The PDK used here is IHP SG13G2 with a modified .lib file: the timing, capacitance and power values were changed, while the .lef, .gds and wire RC files are unchanged. All results below are for the modified .lib, and differ from what the original PDK gives.

[src/rtl/fetch_unit.sv]
// fetch_unit: program counter plus a 2-entry instruction queue in front of a synchronous-read ROM.
// Optional feature macro FETCH_PERF_EN adds fetch/flush performance counters.
module fetch_unit #(
   parameter int unsigned ADDR_W   = 4,
   parameter logic [31:0] RESET_PC = 32'd0
) (
   input  logic              clk,
   input  logic              reset,
   output logic              imem_req,
   output logic [ADDR_W-1:0] imem_addr,
   input  logic [31:0]       imem_rdata,
   output logic [31:0]       instr,
   output logic [31:0]       instr_pc,
   output logic              instr_valid,
   input  logic              instr_ready,
   input  logic              jump,
   input  logic              branch,
   input  logic              zero,
   input  logic [25:0]       jaddr,
   input  logic [15:0]       imm
`ifdef FETCH_PERF_EN
   ,
   output logic [31:0]       perf_fetches,
   output logic [15:0]       perf_flushes
`endif
);

   logic [31:0] pc_r;
   logic [31:0] tag_r;
   logic        inflight_r;
   logic [1:0]  count_r;
   logic        head_r;
   logic [31:0] q_instr_r [2];
   logic [31:0] q_pc_r    [2];

   logic        pop_s;
   logic        redirect_s;
   logic        issue_s;
   logic        wr_s;
   logic        tail_s;
   logic [31:0] pc_inc_s;
   logic [31:0] target_s;
   logic [2:0]  occ_s;

   assign instr     = q_instr_r[head_r];
   assign instr_pc  = q_pc_r[head_r];
   assign imem_addr = pc_r[ADDR_W-1:0];
   assign imem_req  = issue_s;

   // handshake, redirect target and fetch-issue decision
   always_comb begin
      instr_valid = 1'b0;
      pop_s       = 1'b0;
      redirect_s  = 1'b0;
      issue_s     = 1'b0;
      wr_s        = 1'b0;
      tail_s      = 1'b0;
      pc_inc_s    = 32'd0;
      target_s    = 32'd0;
      occ_s       = 3'd0;

      instr_valid = (count_r != 2'd0);
      pop_s       = instr_valid && instr_ready;
      pc_inc_s    = instr_pc + 32'd1;
      if (jump) begin
         target_s = {pc_inc_s[31:26], jaddr};
      end else begin
         target_s = pc_inc_s + {{16{imm[15]}}, imm};
      end
      redirect_s = pop_s && (jump || (branch && zero));

      // words already owned (queued or returning) minus the one leaving this cycle
      occ_s = {1'b0, count_r} + {2'b00, inflight_r};
      if (!reset && !redirect_s && (occ_s < (3'd2 + {2'b00, pop_s}))) begin
         issue_s = 1'b1;
      end else begin
         issue_s = 1'b0;
      end

      wr_s   = inflight_r && !redirect_s;
      tail_s = head_r ^ count_r[0];
   end

   // PC, in-flight tag and instruction queue
   always_ff @(posedge clk) begin
      if (reset) begin
         pc_r       <= RESET_PC;
         tag_r      <= 32'd0;
         inflight_r <= 1'b0;
         count_r    <= 2'd0;
         head_r     <= 1'b0;
         for (int i = 0; i < 2; i++) begin
            q_instr_r[i] <= 32'd0;
            q_pc_r[i]    <= 32'd0;
         end
      end else if (redirect_s) begin
         pc_r       <= target_s;
         inflight_r <= 1'b0;
         count_r    <= 2'd0;
         head_r     <= 1'b0;
      end else begin
         inflight_r <= issue_s;
         if (issue_s) begin
            tag_r <= pc_r;
            pc_r  <= pc_r + 32'd1;
         end
         if (wr_s) begin
            q_instr_r[tail_s] <= imem_rdata;
            q_pc_r[tail_s]    <= tag_r;
         end
         if (pop_s) begin
            head_r <= ~head_r;
         end
         count_r <= count_r + {1'b0, wr_s} - {1'b0, pop_s};
      end
   end

`ifdef FETCH_PERF_EN
   // fetch and flush event counters, wrapping on overflow
   always_ff @(posedge clk) begin
      if (reset) begin
         perf_fetches <= 32'd0;
         perf_flushes <= 16'd0;
      end else begin
         if (issue_s) begin
            perf_fetches <= perf_fetches + 32'd1;
         end
         if (redirect_s) begin
            perf_flushes <= perf_flushes + 16'd1;
         end
      end
   end
`else
   // no performance counters in this build
`endif

endmodule

[config.mk]
export PLATFORM = ihp-sg13g2
export DESIGN_NAME = fetch_unit
export DESIGN_NICKNAME = d
export VERILOG_FILES = /design/src/rtl/fetch_unit.sv
export SDC_FILE = /design/constraint.sdc
export NUM_CORES = 1
export LEC_CHECK = 0
export ABC_AREA = 1
export BUFFER_PORTS_ARGS = -buffer_cell sg13g2_buf_1
export CORE_ASPECT_RATIO = 1.4
export CORE_MARGIN = 20
export CORE_UTILIZATION = 45
export DETAILED_ROUTE_END_ITERATION = 10
export GPL_TIMING_DRIVEN = 0
export LIB_FILES = /design/modified/sg13g2_stdcell_typ_1p20V_25C.lib
export PLACE_DENSITY = 0.69
export RECOVER_POWER = 50
export SLEW_MARGIN = 5
export SYNTH_ARGS = -nofsm -noshare
export SYNTH_HDL_FRONTEND = slang
export SYNTH_SLANG_ARGS = --single-unit
[constraint.sdc]
create_clock -name clk -period 2.95 [get_ports clk]
set_input_delay 0.295 -clock clk [delete_from_list [all_inputs] [get_ports clk]]
set_output_delay 0.295 -clock clk [all_outputs]
set_load 0.05 [all_outputs]
[ihp-sg13g2_excerpts/config.mk]
# Some lines of ihp-sg13g2/config.mk
# The design's config.mk overrides what is set with ?=.
export DONT_USE_CELLS += \
sg13g2_lgcp_1 \
sg13g2_sighold \
sg13g2_slgcp_1 \
sg13g2_dfrbp_2
export MIN_ROUTING_LAYER    ?= Metal2
export MAX_ROUTING_LAYER    ?= Metal5
[ihp-sg13g2_excerpts/tech.lef]
# Some lines of ihp-sg13g2/lef/sg13g2_tech.lef
LAYER Metal2
  TYPE ROUTING ;
  DIRECTION VERTICAL ;
  PITCH 0.48 ;
  WIDTH 0.20 ;
END Metal2
LAYER Metal3
  TYPE ROUTING ;
  DIRECTION HORIZONTAL ;
  PITCH 0.42 ;
  WIDTH 0.20 ;
END Metal3
LAYER Metal4
  TYPE ROUTING ;
  DIRECTION VERTICAL ;
  PITCH 0.48 ;
  WIDTH 0.20 ;
END Metal4
LAYER Metal5
  TYPE ROUTING ;
  DIRECTION HORIZONTAL ;
  PITCH 0.42 ;
  WIDTH 0.20 ;
END Metal5
# Some lines of ihp-sg13g2/lef/sg13g2_stdcell.lef
SITE CoreSite
  CLASS CORE ;
  SIZE 0.48 BY 3.78 ;
END CoreSite
[ihp-sg13g2_excerpts/setRC.tcl]
# Some lines of ihp-sg13g2/setRC.tcl
# kohm/um and pF/um, for estimates until the routed wires are extracted.
set_layer_rc -layer Metal2 -resistance 2.53519E-03 -capacitance 1.69121E-04
set_layer_rc -layer Metal3 -resistance 1.54329E-03 -capacitance 1.82832E-04
set_layer_rc -layer Metal4 -resistance 6.31424E-04 -capacitance 1.66454E-04
set_layer_rc -layer Metal5 -resistance 6.84051E-04 -capacitance 8.57431E-05
set_wire_rc -signal -resistance 2.07259E-03 -capacitance 1.73072E-04
set_wire_rc -clock -resistance 2.48603E-03 -capacitance 1.44812E-04
[ihp-sg13g2_excerpts/modified/cells.lib]
/* modified .lib (not the original values) */
/* An excerpt, not the whole library; the values are the modified ones that the flow read. It holds,
   for a selection of cell families, the type with the most instances after synthesis of run 1. Some
   cells of the worst setup path after layout of run 1 are included. Delay tables are given for some
   arcs of that path, cut to the rows and columns near its slews and loads. The other tables are
   samples, cut to their first index points. Other cells, attributes and tables are omitted. */
/* /design/modified/sg13g2_stdcell_typ_1p20V_25C.lib (modified) */
library (sg13g2_stdcell_typ_1p20V_25C) {
  delay_model : table_lookup;
  capacitive_load_unit (1,pf);
  leakage_power_unit : "1pW";
  time_unit : "1ns";
  voltage_unit : "1V";
  nom_voltage : 1.2;
  power_lut_template (POWER_7x7ds1) {
    variable_1 : input_transition_time;
    variable_2 : total_output_net_capacitance;
  }
  lu_table_template (TIMING_DELAY_7x7ds1) {
    variable_1 : input_net_transition;
    variable_2 : total_output_net_capacitance;
  }
  power_lut_template (passive_POWER_7x1ds1) {
    variable_1 : input_transition_time;
  }
  cell (sg13g2_a21oi_1) {
    area : 9.072;
    cell_leakage_power : 97.3055;
    pin (Y) {
      direction : "output";
      function : "!((A1*A2)+B1)";
      max_capacitance : 0.3;
    }
    pin (A1) {
      direction : "input";
      capacitance : 0.00295364;
      rise_capacitance : 0.0029262;
      fall_capacitance : 0.00298108;
    }
    pin (A2) {
      direction : "input";
      capacitance : 0.0029885;
      rise_capacitance : 0.0030339;
      fall_capacitance : 0.0029431;
    }
    pin (B1) {
      direction : "input";
      capacitance : 0.00282072;
      rise_capacitance : 0.00288982;
      fall_capacitance : 0.00275163;
    }
  }
  cell (sg13g2_a21oi_2) {
    area : 14.5152;
    pin (Y) {
      direction : "output";
      function : "!((A1*A2)+B1)";
      max_capacitance : 0.6;
      timing () {
        related_pin : "A1";
        timing_sense : negative_unate;
        timing_type : combinational;
        cell_fall (TIMING_DELAY_7x7ds1) {
          index_1 ("0.0186, 0.0966");
          index_2 ("0.001, 0.0468, 0.078");
          values ( \
            "0.0176863, 0.0654782, 0.0969342", \
            "0.0312247, 0.0860734, 0.117755" \
          );
        }
      }
    }
    pin (A1) {
      direction : "input";
      capacitance : 0.00569678;
      rise_capacitance : 0.00564295;
      fall_capacitance : 0.0057506;
    }
    pin (A2) {
      direction : "input";
      capacitance : 0.00595867;
      rise_capacitance : 0.00604793;
      fall_capacitance : 0.00586942;
    }
    pin (B1) {
      direction : "input";
      capacitance : 0.00552731;
      rise_capacitance : 0.00566602;
      fall_capacitance : 0.00538859;
    }
  }
  cell (sg13g2_buf_1) {
    area : 7.2576;
    cell_leakage_power : 68.3965;
    pin (X) {
      direction : "output";
      function : "A";
      max_capacitance : 0.3;
    }
    pin (A) {
      direction : "input";
      capacitance : 0.00248973;
      rise_capacitance : 0.002522;
      fall_capacitance : 0.00245746;
    }
  }
  cell (sg13g2_dfrbpq_1) {
    area : 48.9888;
    cell_leakage_power : 423.728;
    pin (Q) {
      direction : "output";
      function : "IQ";
      max_capacitance : 0.3;
      timing () {
        related_pin : "CLK";
        timing_sense : non_unate;
        timing_type : rising_edge;
        cell_rise (TIMING_DELAY_7x7ds1) {
          index_1 ("0.0186, 0.0966");
          index_2 ("0.0234, 0.039");
          values ( \
            "0.128502, 0.153626", \
            "0.150627, 0.175818" \
          );
        }
      }
    }
    pin (CLK) {
      direction : "input";
      capacitance : 0.00216035;
      rise_capacitance : 0.00231609;
      fall_capacitance : 0.00197865;
      internal_power () {
        rise_power (passive_POWER_7x1ds1) {
          index_1 ("0.0186, 0.0966, 0.174");
          values ( \
            "0.0055234, 0.00533025, 0.00534345" \
          );
        }
      }
    }
    pin (D) {
      direction : "input";
      capacitance : 0.0011073;
      rise_capacitance : 0.00109943;
      fall_capacitance : 0.00111518;
    }
    pin (RESET_B) {
      direction : "input";
      capacitance : 0.00396759;
      rise_capacitance : 0.00397534;
      fall_capacitance : 0.00396114;
    }
    ff (IQ,IQN) {
      clear : "RESET_B'";
      clocked_on : "CLK";
      next_state : "D";
    }
  }
  cell (sg13g2_dlygate4sd3_1) {
    area : 16.3296;
    pin (X) {
      direction : "output";
      function : "A";
      max_capacitance : 0.3;
      timing () {
        related_pin : "A";
        timing_sense : positive_unate;
        timing_type : combinational;
        cell_rise (TIMING_DELAY_7x7ds1) {
          index_1 ("0.0186, 0.0966, 0.174");
          index_2 ("0.001, 0.0234");
          values ( \
            "0.172525, 0.211478", \
            "0.192834, 0.231805", \
            "0.207837, 0.246766" \
          );
        }
      }
    }
    pin (A) {
      direction : "input";
      capacitance : 0.00165193;
      rise_capacitance : 0.00163148;
      fall_capacitance : 0.00167239;
    }
  }
  cell (sg13g2_inv_1) {
    area : 5.4432;
    cell_leakage_power : 51.6626;
    pin (Y) {
      direction : "output";
      function : "!(A)";
      max_capacitance : 0.3;
      timing () {
        related_pin : "A";
        timing_sense : negative_unate;
        timing_type : combinational;
        cell_rise (TIMING_DELAY_7x7ds1) {
          index_1 ("0.0186, 0.0966, 0.174");
          index_2 ("0.001, 0.0234, 0.039");
          values ( \
            "0.010488, 0.0432974, 0.0653499", \
            "0.020315, 0.0649633, 0.0878944", \
            "0.0252242, 0.0821253, 0.107731" \
          );
        }
      }
    }
    pin (A) {
      direction : "input";
      capacitance : 0.00212191;
      rise_capacitance : 0.00216021;
      fall_capacitance : 0.00208363;
    }
  }
  cell (sg13g2_mux2_1) {
    area : 18.144;
    cell_leakage_power : 160.12;
    pin (X) {
      direction : "output";
      function : "(!S*A0)+(S*A1)";
      max_capacitance : 0.3;
      timing () {
        related_pin : "A0";
        timing_sense : positive_unate;
        timing_type : combinational;
        cell_rise (TIMING_DELAY_7x7ds1) {
          index_1 ("0.0186, 0.0966, 0.174");
          index_2 ("0.001, 0.0234");
          values ( \
            "0.0668757, 0.126655", \
            "0.0969375, 0.156998", \
            "0.117394, 0.178211" \
          );
        }
      }
    }
    pin (A0) {
      direction : "input";
      capacitance : 0.00286397;
      rise_capacitance : 0.0029077;
      fall_capacitance : 0.00282022;
    }
    pin (A1) {
      direction : "input";
      capacitance : 0.00297115;
      rise_capacitance : 0.00301471;
      fall_capacitance : 0.00292759;
    }
    pin (S) {
      direction : "input";
      capacitance : 0.00520182;
      rise_capacitance : 0.00524949;
      fall_capacitance : 0.00515415;
    }
  }
  cell (sg13g2_nand2_1) {
    area : 7.2576;
    cell_leakage_power : 65.8089;
    pin (Y) {
      direction : "output";
      function : "!(A*B)";
      max_capacitance : 0.3;
      timing () {
        related_pin : "B";
        timing_sense : negative_unate;
        timing_type : combinational;
        cell_rise (TIMING_DELAY_7x7ds1) {
          index_1 ("0.0186, 0.0966");
          index_2 ("0.001, 0.0234, 0.039");
          values ( \
            "0.0150931, 0.0514351, 0.0761155", \
            "0.0297749, 0.0760796, 0.101467" \
          );
        }
      }
      internal_power () {
        related_pin : "B";
        rise_power (POWER_7x7ds1) {
          index_1 ("0.0186, 0.0966, 0.174");
          index_2 ("0.001, 0.0234");
          values ( \
            "0.00174552, 0.00187754", \
            "0.00160901, 0.00175573", \
            "0.00171311, 0.00170054" \
          );
        }
      }
    }
    pin (A) {
      direction : "input";
      capacitance : 0.00253962;
      rise_capacitance : 0.00257632;
      fall_capacitance : 0.00250291;
    }
    pin (B) {
      direction : "input";
      capacitance : 0.00262075;
      rise_capacitance : 0.00272451;
      fall_capacitance : 0.00251698;
    }
  }
  cell (sg13g2_nand2_2) {
    area : 10.8864;
    pin (Y) {
      direction : "output";
      function : "!(A*B)";
      max_capacitance : 0.6;
      timing () {
        related_pin : "B";
        timing_sense : negative_unate;
        timing_type : combinational;
        cell_fall (TIMING_DELAY_7x7ds1) {
          index_1 ("0.0186, 0.0966");
          index_2 ("0.001, 0.0468");
          values ( \
            "0.0191177, 0.0759154", \
            "0.0326926, 0.0969872" \
          );
        }
      }
    }
    pin (A) {
      direction : "input";
      capacitance : 0.00492063;
      rise_capacitance : 0.00500211;
      fall_capacitance : 0.00483915;
    }
    pin (B) {
      direction : "input";
      capacitance : 0.00502755;
      rise_capacitance : 0.00523803;
      fall_capacitance : 0.00481708;
    }
  }
  cell (sg13g2_nor2_1) {
    area : 7.2576;
    cell_leakage_power : 50.5833;
    pin (Y) {
      direction : "output";
      function : "!(A+B)";
      max_capacitance : 0.3;
    }
    pin (A) {
      direction : "input";
      capacitance : 0.0022501;
      rise_capacitance : 0.00222901;
      fall_capacitance : 0.00227119;
    }
    pin (B) {
      direction : "input";
      capacitance : 0.0021601;
      rise_capacitance : 0.00221465;
      fall_capacitance : 0.00210555;
    }
  }
  cell (sg13g2_nor2_2) {
    area : 10.8864;
    pin (Y) {
      direction : "output";
      function : "!(A+B)";
      max_capacitance : 0.3;
      timing () {
        related_pin : "B";
        timing_sense : negative_unate;
        timing_type : combinational;
        cell_rise (TIMING_DELAY_7x7ds1) {
          index_1 ("0.0186, 0.0966, 0.174");
          index_2 ("0.001, 0.0234");
          values ( \
            "0.0192578, 0.0615767", \
            "0.0319826, 0.08261", \
            "0.0385305, 0.1002" \
          );
        }
      }
    }
    pin (A) {
      direction : "input";
      capacitance : 0.00429446;
      rise_capacitance : 0.00426062;
      fall_capacitance : 0.00432829;
    }
    pin (B) {
      direction : "input";
      capacitance : 0.0041472;
      rise_capacitance : 0.00425583;
      fall_capacitance : 0.00403856;
    }
  }
  cell (sg13g2_o21ai_1) {
    area : 9.072;
    cell_leakage_power : 78.5168;
    pin (Y) {
      direction : "output";
      function : "!((A1+A2)*B1)";
      max_capacitance : 0.3;
      timing () {
        related_pin : "A1";
        timing_sense : negative_unate;
        timing_type : combinational;
        cell_rise (TIMING_DELAY_7x7ds1) {
          index_1 ("0.0186, 0.0966, 0.174");
          index_2 ("0.001, 0.0234");
          values ( \
            "0.0528048, 0.176665", \
            "0.0753252, 0.202265", \
            "0.0899684, 0.224174" \
          );
        }
      }
      internal_power () {
        related_pin : "B1";
        rise_power (POWER_7x7ds1) {
          index_1 ("0.0186, 0.0966, 0.174");
          index_2 ("0.001, 0.0234");
          values ( \
            "0.00100116, 0.00130476", \
            "0.000910496, 0.00116523", \
            "0.000998151, 0.00107972" \
          );
        }
      }
    }
    pin (A1) {
      direction : "input";
      capacitance : 0.00374242;
      rise_capacitance : 0.00384524;
      fall_capacitance : 0.0036396;
    }
    pin (A2) {
      direction : "input";
      capacitance : 0.00370807;
      rise_capacitance : 0.00391557;
      fall_capacitance : 0.00350056;
    }
    pin (B1) {
      direction : "input";
      capacitance : 0.00356269;
      rise_capacitance : 0.00366258;
      fall_capacitance : 0.0034628;
    }
  }
  cell (sg13g2_or2_1) {
    area : 9.072;
    cell_leakage_power : 65.4901;
    pin (X) {
      direction : "output";
      function : "(A+B)";
      max_capacitance : 0.3;
      timing () {
        related_pin : "A";
        timing_sense : positive_unate;
        timing_type : combinational;
        cell_rise (TIMING_DELAY_7x7ds1) {
          index_1 ("0.0186, 0.0966, 0.174");
          index_2 ("0.001, 0.0234, 0.039");
          values ( \
            "0.0360747, 0.0782982, 0.106095", \
            "0.0598595, 0.102418, 0.130249", \
            "0.0751981, 0.118313, 0.146118" \
          );
        }
      }
    }
    pin (A) {
      direction : "input";
      capacitance : 0.00212313;
      rise_capacitance : 0.002115;
      fall_capacitance : 0.00213124;
    }
    pin (B) {
      direction : "input";
      capacitance : 0.00197552;
      rise_capacitance : 0.00202011;
      fall_capacitance : 0.00193093;
    }
  }
  cell (sg13g2_tiehi) {
    area : 7.2576;
    cell_leakage_power : 42.3883;
    pin (L_HI) {
      direction : "output";
      function : "1";
    }
  }
  cell (sg13g2_xnor2_1) {
    area : 14.5152;
    cell_leakage_power : 97.3835;
    pin (Y) {
      direction : "output";
      function : "!(A^B)";
      max_capacitance : 0.3;
    }
    pin (A) {
      direction : "input";
      capacitance : 0.00432878;
      rise_capacitance : 0.00435433;
      fall_capacitance : 0.00430322;
    }
    pin (B) {
      direction : "input";
      capacitance : 0.003918;
      rise_capacitance : 0.0039344;
      fall_capacitance : 0.0039016;
    }
  }
  cell (sg13g2_xor2_1) {
    area : 14.5152;
    pin (X) {
      direction : "output";
      function : "(A^B)";
      max_capacitance : 0.3;
      timing () {
        related_pin : "B";
        timing_sense : non_unate;
        timing_type : combinational;
        cell_rise (TIMING_DELAY_7x7ds1) {
          index_1 ("0.0966, 0.174");
          index_2 ("0.001, 0.0234");
          values ( \
            "0.0667361, 0.187309", \
            "0.0798363, 0.210925" \
          );
        }
      }
    }
    pin (A) {
      direction : "input";
      capacitance : 0.00442386;
      rise_capacitance : 0.00447651;
      fall_capacitance : 0.0043712;
    }
    pin (B) {
      direction : "input";
      capacitance : 0.00395442;
      rise_capacitance : 0.00401691;
      fall_capacitance : 0.00389193;
    }
  }
}
Results with the modified .lib:
; ---- Word-level counts from Yosys, hierarchy flattened
; Memory sizes are Yosys's and may differ from the RTL's. A register that Yosys moved wholly into a read port is not among the register bits.
; Index checks and enable logic that the tools add are counted.
[op_classes]
add_sub_neg = 7
order_cmp = 1
mux = 20
n_bitwise = 3
n_reduce_logical = 15
[op_table]
columns = operator, count
row1 = 32-bit 2-to-1 mux, 5
row2 = 32-bit by 1-bit adder with 32-bit output (second input constant), 2
row3 = 32-bit OR reduction, 2
row4 = 32-bit adder, 1
row5 = 1-bit 2-to-1 mux, 15
row6 = 1-bit logical AND, 6
row7 = 2-bit nonzero test, 2
row8 = 2-bit by 1-bit adder with 3-bit output, 1
row9 = 2-bit by 1-bit adder with 3-bit output (first input constant), 1
row10 = 3-bit less-than comparator, 1
row11 = 2-bit by 1-bit adder with 2-bit output, 1
row12 = 1-bit zero test, 2
row13 = 1-bit inverter, 2
row14 = 2-bit AND reduction, 1
row15 = 2-bit OR reduction, 1
row16 = 2-bit by 1-bit subtractor with 2-bit output, 1
row17 = 1-bit logical OR, 1
row18 = 1-bit XOR, 1
[word_totals]
ff_bits = 68
mem_bits_rw = 128
in_bits = 80
output_inout_bits = 70
wordCells = 53
n_memories = 2
[memory_table]
columns = name, words, width, read_ports, rd_ports_with_merged_regs, wr, line_no
row1 = q_instr_r, 2, 32, 1, 1, 2, 33  ; logic [31:0] q_instr_r [2];
row2 = q_pc_r, 2, 32, 1, 1, 2, 34  ; logic [31:0] q_pc_r [2];

; ---- Logic depth before layout (Yosys ltp)
; Gate-level depths: netlist of run 1.
[logic_depth]
ltp_word = 11
ltp_mapped = 40
ltp_nobuf = 40

; ---- Least setup slack after synthesis of run 1
; No wires, ideal clock.
[synth_timing]
path_type = reg-to-reg
start = reg (tool-made name)
end = reg pc_r[31]
setup_time_ns = 0.066
t_arrival_ns = 1.640
required_ns = 2.884
path_slack_ns = 1.244
stages_incl_launch_ff = 36
path_buffers = 2
synth_period_minus_slack_ns = 1.706
cell_sequence = dfrbpq_1 -> buf_16 -> nand2_1 -> inv_1 -> a21oi_1 -> inv_1 -> nand4_1 -> buf_4 -> nor2_2 -> nand4_1 -> nor2_2 -> nand2_2 -> nor2_2 -> nand2_2 -> nor2_2 -> nand2_2 -> nor2_2 -> nand2_2 -> nor2_2 -> nand2_2 -> nor2_2 -> nand3_1 -> nand2b_2 -> nor2_2 -> nand4_1 -> xor2_1 -> nand2b_1 -> nand3_1 -> nor3_2 -> a21oi_2 -> nand2b_2 -> nand2_1 -> nand2_1 -> nand3_1 -> nand2_2 -> a21oi_2
[synth_rtl]
columns = element, line_no
row1 = to (signal assigned), 97  ; pc_r <= target_s;
row2 = to (signal assigned), 105  ; pc_r <= pc_r + 32'd1;
row3 = to (decl), 28  ; logic [31:0] pc_r;

; ---- Cells and area after synthesis of run 1, for the excerpt's cell types
[synth_cells_by_type]
columns = lib_cell, count, total_area_um2
row1 = nand2_1, 257, 1865.2
row2 = o21ai_1, 209, 1896.0
row3 = dfrbpq_1, 197, 9650.8
row4 = inv_1, 183, 996.1
row5 = a21oi_1, 139, 1261.0
row6 = nor2_1, 109, 791.1
row7 = buf_1, 71, 515.3
row8 = mux2_1, 38, 689.5
row9 = xnor2_1, 38, 551.6
row10 = nand2_2, 22, 239.5
row11 = nor2_2, 17, 185.1
row12 = xor2_1, 9, 130.6
row13 = a21oi_2, 3, 43.5
row14 = or2_1, 2, 18.1
row15 = tiehi, 1, 7.3
row16 = types not in the excerpt (18), 144, 1669.1
row17 = all cells, 1439, 20509.8

; ---- Slew, load and delay along the final worst setup path of run 1
; Extracted parasitics: loads include the wires, and delays are computed at the effective capacitance, not at the whole load.
[layout_launch]
path_type = reg-to-reg
launch_clock_arrival_ns = 0.1737
[layout_arcs]
columns = lib_cell, pins, edge_in_out, input_wire_delay_ns, input_slew_ns, load_pF, arc_delay_ns, out_arrival_ns
row1 = dfrbpq_1, CLK->Q, rise->rise, 0.0000, 0.0116, 0.0274, 0.1327, 0.3064
row2 = dlygate4sd3_1, A->X, rise->rise, 0.0002, 0.0678, 0.0218, 0.2213, 0.5279
row3 = buf_1, A->X, rise->rise, 0.0001, 0.0535, 0.0405, 0.0884, 0.6164
row4 = nand2_1, A->Y, rise->fall, 0.0003, 0.0849, 0.0037, 0.0358, 0.6526
row5 = nand2_1, B->Y, fall->rise, 0.0000, 0.0254, 0.0269, 0.0588, 0.7114
row6 = nand2_2, B->Y, rise->fall, 0.0005, 0.0676, 0.0081, 0.0372, 0.7491
row7 = nor2b_2, A->Y, fall->rise, 0.0000, 0.0255, 0.0096, 0.0361, 0.7853
row8 = nand4_1, A->Y, rise->fall, 0.0001, 0.0348, 0.0048, 0.0531, 0.8385
row9 = buf_4, A->X, fall->fall, 0.0000, 0.0512, 0.0296, 0.0488, 0.8873
row10 = nor2_2, B->Y, fall->rise, 0.0007, 0.0185, 0.0108, 0.0376, 0.9256
row11 = nand4_1, A->Y, rise->fall, 0.0001, 0.0391, 0.0108, 0.0814, 1.0071
row12 = nor2_2, B->Y, fall->rise, 0.0001, 0.0851, 0.0113, 0.0527, 1.0600
row13 = [... 13 more ...], n/a, n/a, n/a, n/a, n/a, n/a, n/a
row14 = nand4_1, A->Y, rise->fall, 0.0003, 0.0547, 0.0179, 0.1176, 1.7622
row15 = xor2_1, B->X, fall->rise, 0.0002, 0.1273, 0.0158, 0.1545, 1.9168
row16 = nand2b_1, A_N->Y, rise->rise, 0.0002, 0.1349, 0.0062, 0.0634, 1.9803
row17 = nand3_1, A->Y, rise->fall, 0.0000, 0.0281, 0.0084, 0.0528, 2.0331
row18 = nor3_2, B->Y, fall->rise, 0.0001, 0.0570, 0.0065, 0.0629, 2.0961
row19 = a21oi_2, A1->Y, rise->fall, 0.0001, 0.0486, 0.0102, 0.0329, 2.1291
row20 = nand2b_2, A_N->Y, fall->fall, 0.0001, 0.0255, 0.0070, 0.0576, 2.1868
row21 = nand2_1, B->Y, fall->rise, 0.0000, 0.0205, 0.0035, 0.0195, 2.2064
row22 = nand2_1, A->Y, rise->fall, 0.0000, 0.0156, 0.0050, 0.0261, 2.2325
row23 = nand3_1, B->Y, fall->rise, 0.0000, 0.0254, 0.0059, 0.0264, 2.2589
row24 = nand2_2, A->Y, rise->fall, 0.0000, 0.0310, 0.0072, 0.0257, 2.2846
row25 = a21oi_2, A1->Y, fall->rise, 0.0001, 0.0199, 0.0021, 0.0227, 2.3074
[layout_path_end]
t_arrival_ns = 2.3075
required_ns = 3.0587
path_slack_ns = 0.7513

Results with the modified .lib:
==> impl_metrics.json, run 1 <==
{
  "yosysSeqAreaShare_pct": 47.05,
  "synthCells": 1439,
  "dp_hpwl_um": 38410,
  "synth-seq-cells": 197,
  "hold_path_end": "tag_r[1]",
  "cp_max_fo": 8,
  "firstDrtPassIters": 4,
  "synth-simple-area-share_pct": 19.55,
  "hold_path_startpoint": "tag_r[1]",
  "fin_setup_tns_ns": 0,
  "via_per_inst": 5.550,
  "cts-buffers-inserted": 49,
  "cts_root_buffer": "buf_8",
  "power_mw": 6.686,
  "yosysTopAreaCellShare_pct": 47.05,
  "grt_pass1_vias": 10687,
  "synth_comb_area_leader": "simple AND/OR/NAND/NOR gates",
  "setup_violations": 0,
  "place.gp.congestion": 0.5054,
  "postRouteAntennaNets": 0,
  "violations": "max-fanout violations",
  "grt-ovfl-total": 0,
  "pin_count": 150,
  "crit_path_end_kind": "flip-flop",
  "htree_levels": 5,
  "yosysTopAreaCell": "dfrbpq_1",
  "intPower_mw": 4.014,
  "switching_share_pct": 39.95,
  "cts_hold_buf": 0,
  "crit_slowest_cell": "dlygate4sd3_1",
  "cp_common_cell": "nor2_2",
  "vias": 10583,
  "io_buffers": 146,
  "synth_xor_area_share_pct": 3.326,
  "syn_area_per_cell_um2": 14.25,
  "yosys-top-cells-area": "dfrbpq_1 47%, o21ai_1 9.2%, nand2_1 9.1%",
  "p_sw_mw": 2.671,
  "first_iter_violations": 588,
  "ys.flop_type": "dfrbpq_1",
  "drv_fanout": 1,
  "status": "finished with violations",
  "p_clk_share_pct": 29.7,
  "start_util_pct": 45.67,
  "powerDensity_nw_per_um2": 267.5,
  "final_cell_mix": "290 x buf_1, 262 x nand2_1, 209 x o21ai_1, 197 x dfrbpq_1, 197 x tiehi",
  "seq_power_share_pct": 36.7,
  "ys_warn_count": 1,
  "crit_required_ns": 3.06,
  "synth_compound_area_share_pct": 18.04,
  "fmax_mhz": 454.8,
  "cts_resized": 0,
  "hold_violations": 0,
  "antennaDiodeCount": 0,
  "min_path_cells": 2,
  "grt_max_degree": 17,
  "fp.dieW_um": 220.4,
  "cts_sinks": 197,
  "crit_type": "reg -> reg",
  "clk_pin_slew_worst_paths_ns": 0.02,
  "wl_um": 47610,
  "rows": 66,
  "dieArea_um2": 64500,
  "rsz0062_at_grt": "no",
  "r2r_setup_slack_ns": 0.75,
  "clock_skew_ns": 0.009476,
  "drive_gt1_share_pct": 5.558,
  "post-route-period-util_pct": 74.53,
  "tightestPinTransition_ns": 0.1409,
  "arrival_ns": 2.31,
  "clock_path_buffers": 3,
  "core_um2": 44910,
  "grt_pass1_wl_um": 72260,
  "layout_commonest_cell": "buf_1",
  "synth_area_um2": 20510,
  "track_usage_pct": 9.788,
  "comb_power_share_pct": 33.6,
  "nWellTaps": 0,
  "min_path_type": "reg -> reg",
  "rr_worst_depth": 36,
  "p_leak_nw": 987.6,
  "worstSkewPairLatency_ns": 0.18,
  "cap_viol_max_count": 0,
  "synthMuxAreaShare_pct": 3.362,
  "die_h_um": 292.6,
  "slew_viol_final": 0,
  "drc_errors": 0,
  "r2r-end": "pc_r[31]",
  "post-route-min-period_ns": 2.199,
  "wl_per_cell_um": 24.96,
  "final_nets": 1984,
  "crit_path_max_incr_delay_ns": 0.22,
  "antenna_found_initial": 0,
  "fillers": 2563,
  "ir_drop_uv": 19530,
  "syn_to_final_growth_pct": 21.87,
  "cts_setup_buffers": 0,
  "cp-start-kind": "flip-flop",
  "slew_headroom_pct": 94.38,
  "yosysUniqueCellTypes": 33,
  "tritoncts": "done"
}
==> worst max-delay path by stage <==
| stage | start | endpoint | slack, ns | cells after the start |
|---|---|---|---|---|
| final | flip-flop | pc_r[31] | 0.75 | 36 |
| after floorplan | flip-flop | pc_r[31] | 1.24 | 35 |
| after global routing | flip-flop | pc_r[31] | 0.50 | 37 |
| after global placement | flip-flop | pc_r[31] | 1.05 | 35 |
| after detailed placement | flip-flop | pc_r[31] | 0.90 | 36 |
| after CTS | flip-flop | pc_r[31] | 0.89 | 36 |
==> critical path, delay by kind of cell (launching register included) <==
family                    cells  cell delay, ns
and+or+nand+nor              30            1.43
AOI/OAI and AO/OA             2            0.05
xor gates and xnor gates      1            0.15
buffers and inverters         3            0.36
DFF                           1            0.13
==> per-layer routing <==
layer / GRT usage [%] / routed length [µm] / vias up
Metal5: 0 / 52 / -
Metal4: 0.4916 / 2217 / 8
Metal3: 14.43 / 19680 / 279
Metal2: 25.48 / 25660 / 4753
Metal1: - / - / 5543
==> synthesized netlist by cell type, drive strengths merged, types with 21 or more instances <==
master / count
a21oi: 142
buf: 82
dfrbpq: 197
inv: 185
mux2: 38
nand2: 279
nand2b: 25
nand3: 30
nor2: 126
nor2b: 21
o21ai: 209
xnor2: 38
==> registers in the layout, indices dropped and copies added, names as in the netlist, named ones only <==
register	flops
count_r	2
head_r	1
inflight_r	1
pc_r	32
q_instr_r	64
q_pc_r	64
tag_r	32
==> logic make-up after synthesis <==
group                  count (synthesis)
AND/OR/NAND/NOR                      500
AO/OA/AOI/OAI                        389
buffers and inverters                267
flip-flops                           197
XOR/XNOR                              47
multiplexers                          38
other                                  1
==> power groups by stage <==
| stage | Clock (mW) | Sequential [mW] | Combinational [mW] |
|---|---|---|---|
| detailed placement | 0 | 2.46 | 2.26 |
| global placement | 0 | 2.44 | 2.11 |
| floorplan | 0 | 2.39 | 1.55 |
| global route | 2.11 | 2.49 | 2.50 |
| finish | 1.99 | 2.45 | 2.25 |
| CTS | 2.00 | 2.45 | 2.27 |
==> layout make-up <==
type	count	area [µm²]	share of cell area [%]
inverter	185	1020	4.080
sequential	197	9651	38.61
tie	197	1430	5.720
buffer	82	718.5	2.875
clock inverter	5	27.22	0.1089
timing repair buffer	218	1582	6.330
clock buffer	49	1504	6.018
multi-input combinational	974	9063	36.26
==> stage by stage <==
step | util [%] | hold slack (ns) | instances | area [µm²] | worst slack, ns
6_report | 55.66 | 0.1572 | 1907 | 25000 | 0.7513
5_1_grt | 55.66 | 0.1664 | 1907 | 25000 | 0.5015
4_1_cts | 55.77 | 0.1591 | 1907 | 25050 | 0.8893
3_5_place_dp | 52.36 | 0.1567 | 1853 | 23510 | 0.8997
3_3_place_gp | 51.20 | 0.1556 | 1781 | 22990 | 1.047
2_1_floorplan | - | 0.1475 | 1635 | 21930 | 1.244
No activity file was read; power rests on OpenSTA's default activity.
==> run 2, diff against run 1 <==
==> constraint.sdc (replaced) <==
create_clock -name clk -period 2.2 [get_ports clk]
set_input_delay 0.22 -clock clk [delete_from_list [all_inputs] [get_ports clk]]
set_output_delay 0.22 -clock clk [all_outputs]
set_load 0.05 [all_outputs]
Results with the modified .lib:
==> impl_metrics.json, run 2 (synthesis results as in run 1) <==
{
  "status": "finished with violations",
  "violations": "max-fanout violations",
  "rows": 66,
  "seq_power_share_pct": 36.6,
  "drv_fanout": 1,
  "grt_pass1_wl_um": 72260,
  "grt-ovfl-total": 0,
  "layout_setup_ws_ns": 0.2398,
  "pre_cts_ws_ns": 0.1497,
  "cts-buffers-inserted": 49,
  "htree_levels": 5,
  "fp.dieW_um": 220.4,
  "first_iter_violations": 547,
  "rsz0062_at_grt": "no",
  "track_usage_pct": 9.788,
  "start_util_pct": 45.67,
  "ir_drop_uv": 26330,
  "drc_errors": 0,
  "antenna_found_initial": 0,
  "powerDensity_nw_per_um2": 358.0,
  "place.gp.congestion": 0.5054,
  "core_um2": 44910,
  "dieArea_um2": 64500,
  "worstSkewPairLatency_ns": 0.18,
  "hold_ws_ns": 0.1135,
  "p_clk_share_pct": 29.7,
  "cts_sinks": 197,
  "intPower_mw": 5.381,
  "tritoncts": "done",
  "arrival_ns": 2.07,
  "die_h_um": 292.6,
  "clock_path_buffers": 3,
  "wl_per_cell_um": 24.86,
  "crit_slowest_cell": "dfrbpq_2",
  "clk_pin_slew_worst_paths_ns": 0.02,
  "post-route-min-period_ns": 1.960,
  "cts_root_buffer": "buf_8",
  "dp_hpwl_um": 38410,
  "switching_share_pct": 39.93,
  "grt_pass1_vias": 10687,
  "syn_to_final_growth_pct": 22.02,
  "p_leak_nw": 985.7,
  "crit_end": "pc_r[31]",
  "min_path_type": "in -> reg",
  "crit_path_max_incr_delay_ns": 0.11,
  "firstDrtPassIters": 5,
  "cp_max_fo": 8,
  "cp-start-kind": "flip-flop",
  "fin_setup_tns_ns": 0,
  "post-route-period-util_pct": 89.10,
  "io_buffers": 146,
  "drive_gt1_share_pct": 5.698,
  "r2r-end": "pc_r[31]",
  "antennaDiodeCount": 0,
  "grt_max_degree": 17,
  "cap_viol_max_count": 0,
  "cts_hold_buf": 0,
  "wl_um": 47560,
  "rr_worst_depth": 40,
  "hold_violations": 0,
  "crit_type": "reg -> reg",
  "tightestPinTransition_ns": 0.1434,
  "slew_headroom_pct": 94.28,
  "vias": 10609,
  "final_cell_mix": "295 x buf_1, 261 x nand2_1, 209 x o21ai_1, 197 x tiehi, 196 x dfrbpq_1",
  "clock_skew_ns": 0.008238,
  "r2r_setup_slack_ns": 0.24,
  "crit_required_ns": 2.31,
  "slew_viol_final": 0,
  "fmax_mhz": 510.2,
  "top_regs": "q_instr_r (64), q_pc_r (64)",
  "final_nets": 1990,
  "p_sw_mw": 3.577,
  "pin_count": 150,
  "comb_power_share_pct": 33.6,
  "postRouteAntennaNets": 0,
  "layout_commonest_cell": "buf_1",
  "setup_violations": 0,
  "via_per_inst": 5.546,
  "crit_path_end_kind": "flip-flop",
  "power_mw": 8.959,
  "nWellTaps": 0
}
## run 2: final cells by class
type / count / area (µm²)
Fill cell: 2565 / 19880
Sequential cell: 197 / 9653
Multi-Input combinational cell: 974 / 9067
Timing Repair Buffer: 224 / 1629
Clock buffer: 49 / 1504
Tie cell: 197 / 1430
Inverter: 185 / 1007
Buffer: 82 / 709.4
Clock inverter: 5 / 27.22
## run 2: power by group through the flow
stage	sequential (mW)	combinational (mW)	clock, mW
detailed placement	3.29	3.03	0
finish	3.28	3.01	2.66
floorplan	3.21	2.08	0
global placement	3.27	2.84	0
CTS	3.29	3.05	2.68
global route	3.34	3.35	2.83
## run 2: worst min-delay path by stage
stage	from	end	slack, ns	depth (start not counted)
finish	reset	tag_r[31]	0.11	2
detailed placement	tag_r[1]	tag_r[1]	0.16	2
CTS	reset	tag_r[31]	0.10	2
global placement	tag_r[2]	tag_r[2]	0.16	2
global route	reset	tag_r[31]	0.1	2
floorplan	tag_r[0]	tag_r[0]	0.15	2
## run 2: repair_timing
action,CTS,global route
endpoints found under the setup margin,0,3
setup buffers,0,6
gates resized for setup,0,1
## run 2: metal layers
| metal | GRT usage [%] | up-vias | part of all wire, % | wire length (µm) |
|---|---|---|---|---|
| Metal1 | - | 5558 | - | - |
| Metal2 | 25.48 | 4758 | 54 | 25640 |
| Metal3 | 14.43 | 286 | 41 | 19540 |
| Metal4 | 0.4916 | 7 | 4.9 | 2312 |
| Metal5 | 0 | - | 0.15 | 70 |
## run 2: through the flow
step | utilization (%) | cell area, µm² | instances
global placement | 51.20 | 22990 | 1781
floorplan | - | 21930 | 1635
global route | 55.73 | 25030 | 1913
CTS | 55.77 | 25050 | 1907
finish | 55.73 | 25030 | 1913
detailed placement | 52.36 | 23510 | 1853
## run 2: worst max-delay path, delay by kind of cell, from the launching register on
kind / cells / cell delay, ns
compound gates: 2 / 0.05
flops: 1 / 0.11
buf+inv: 5 / 0.29
simple gates: 33 / 1.45
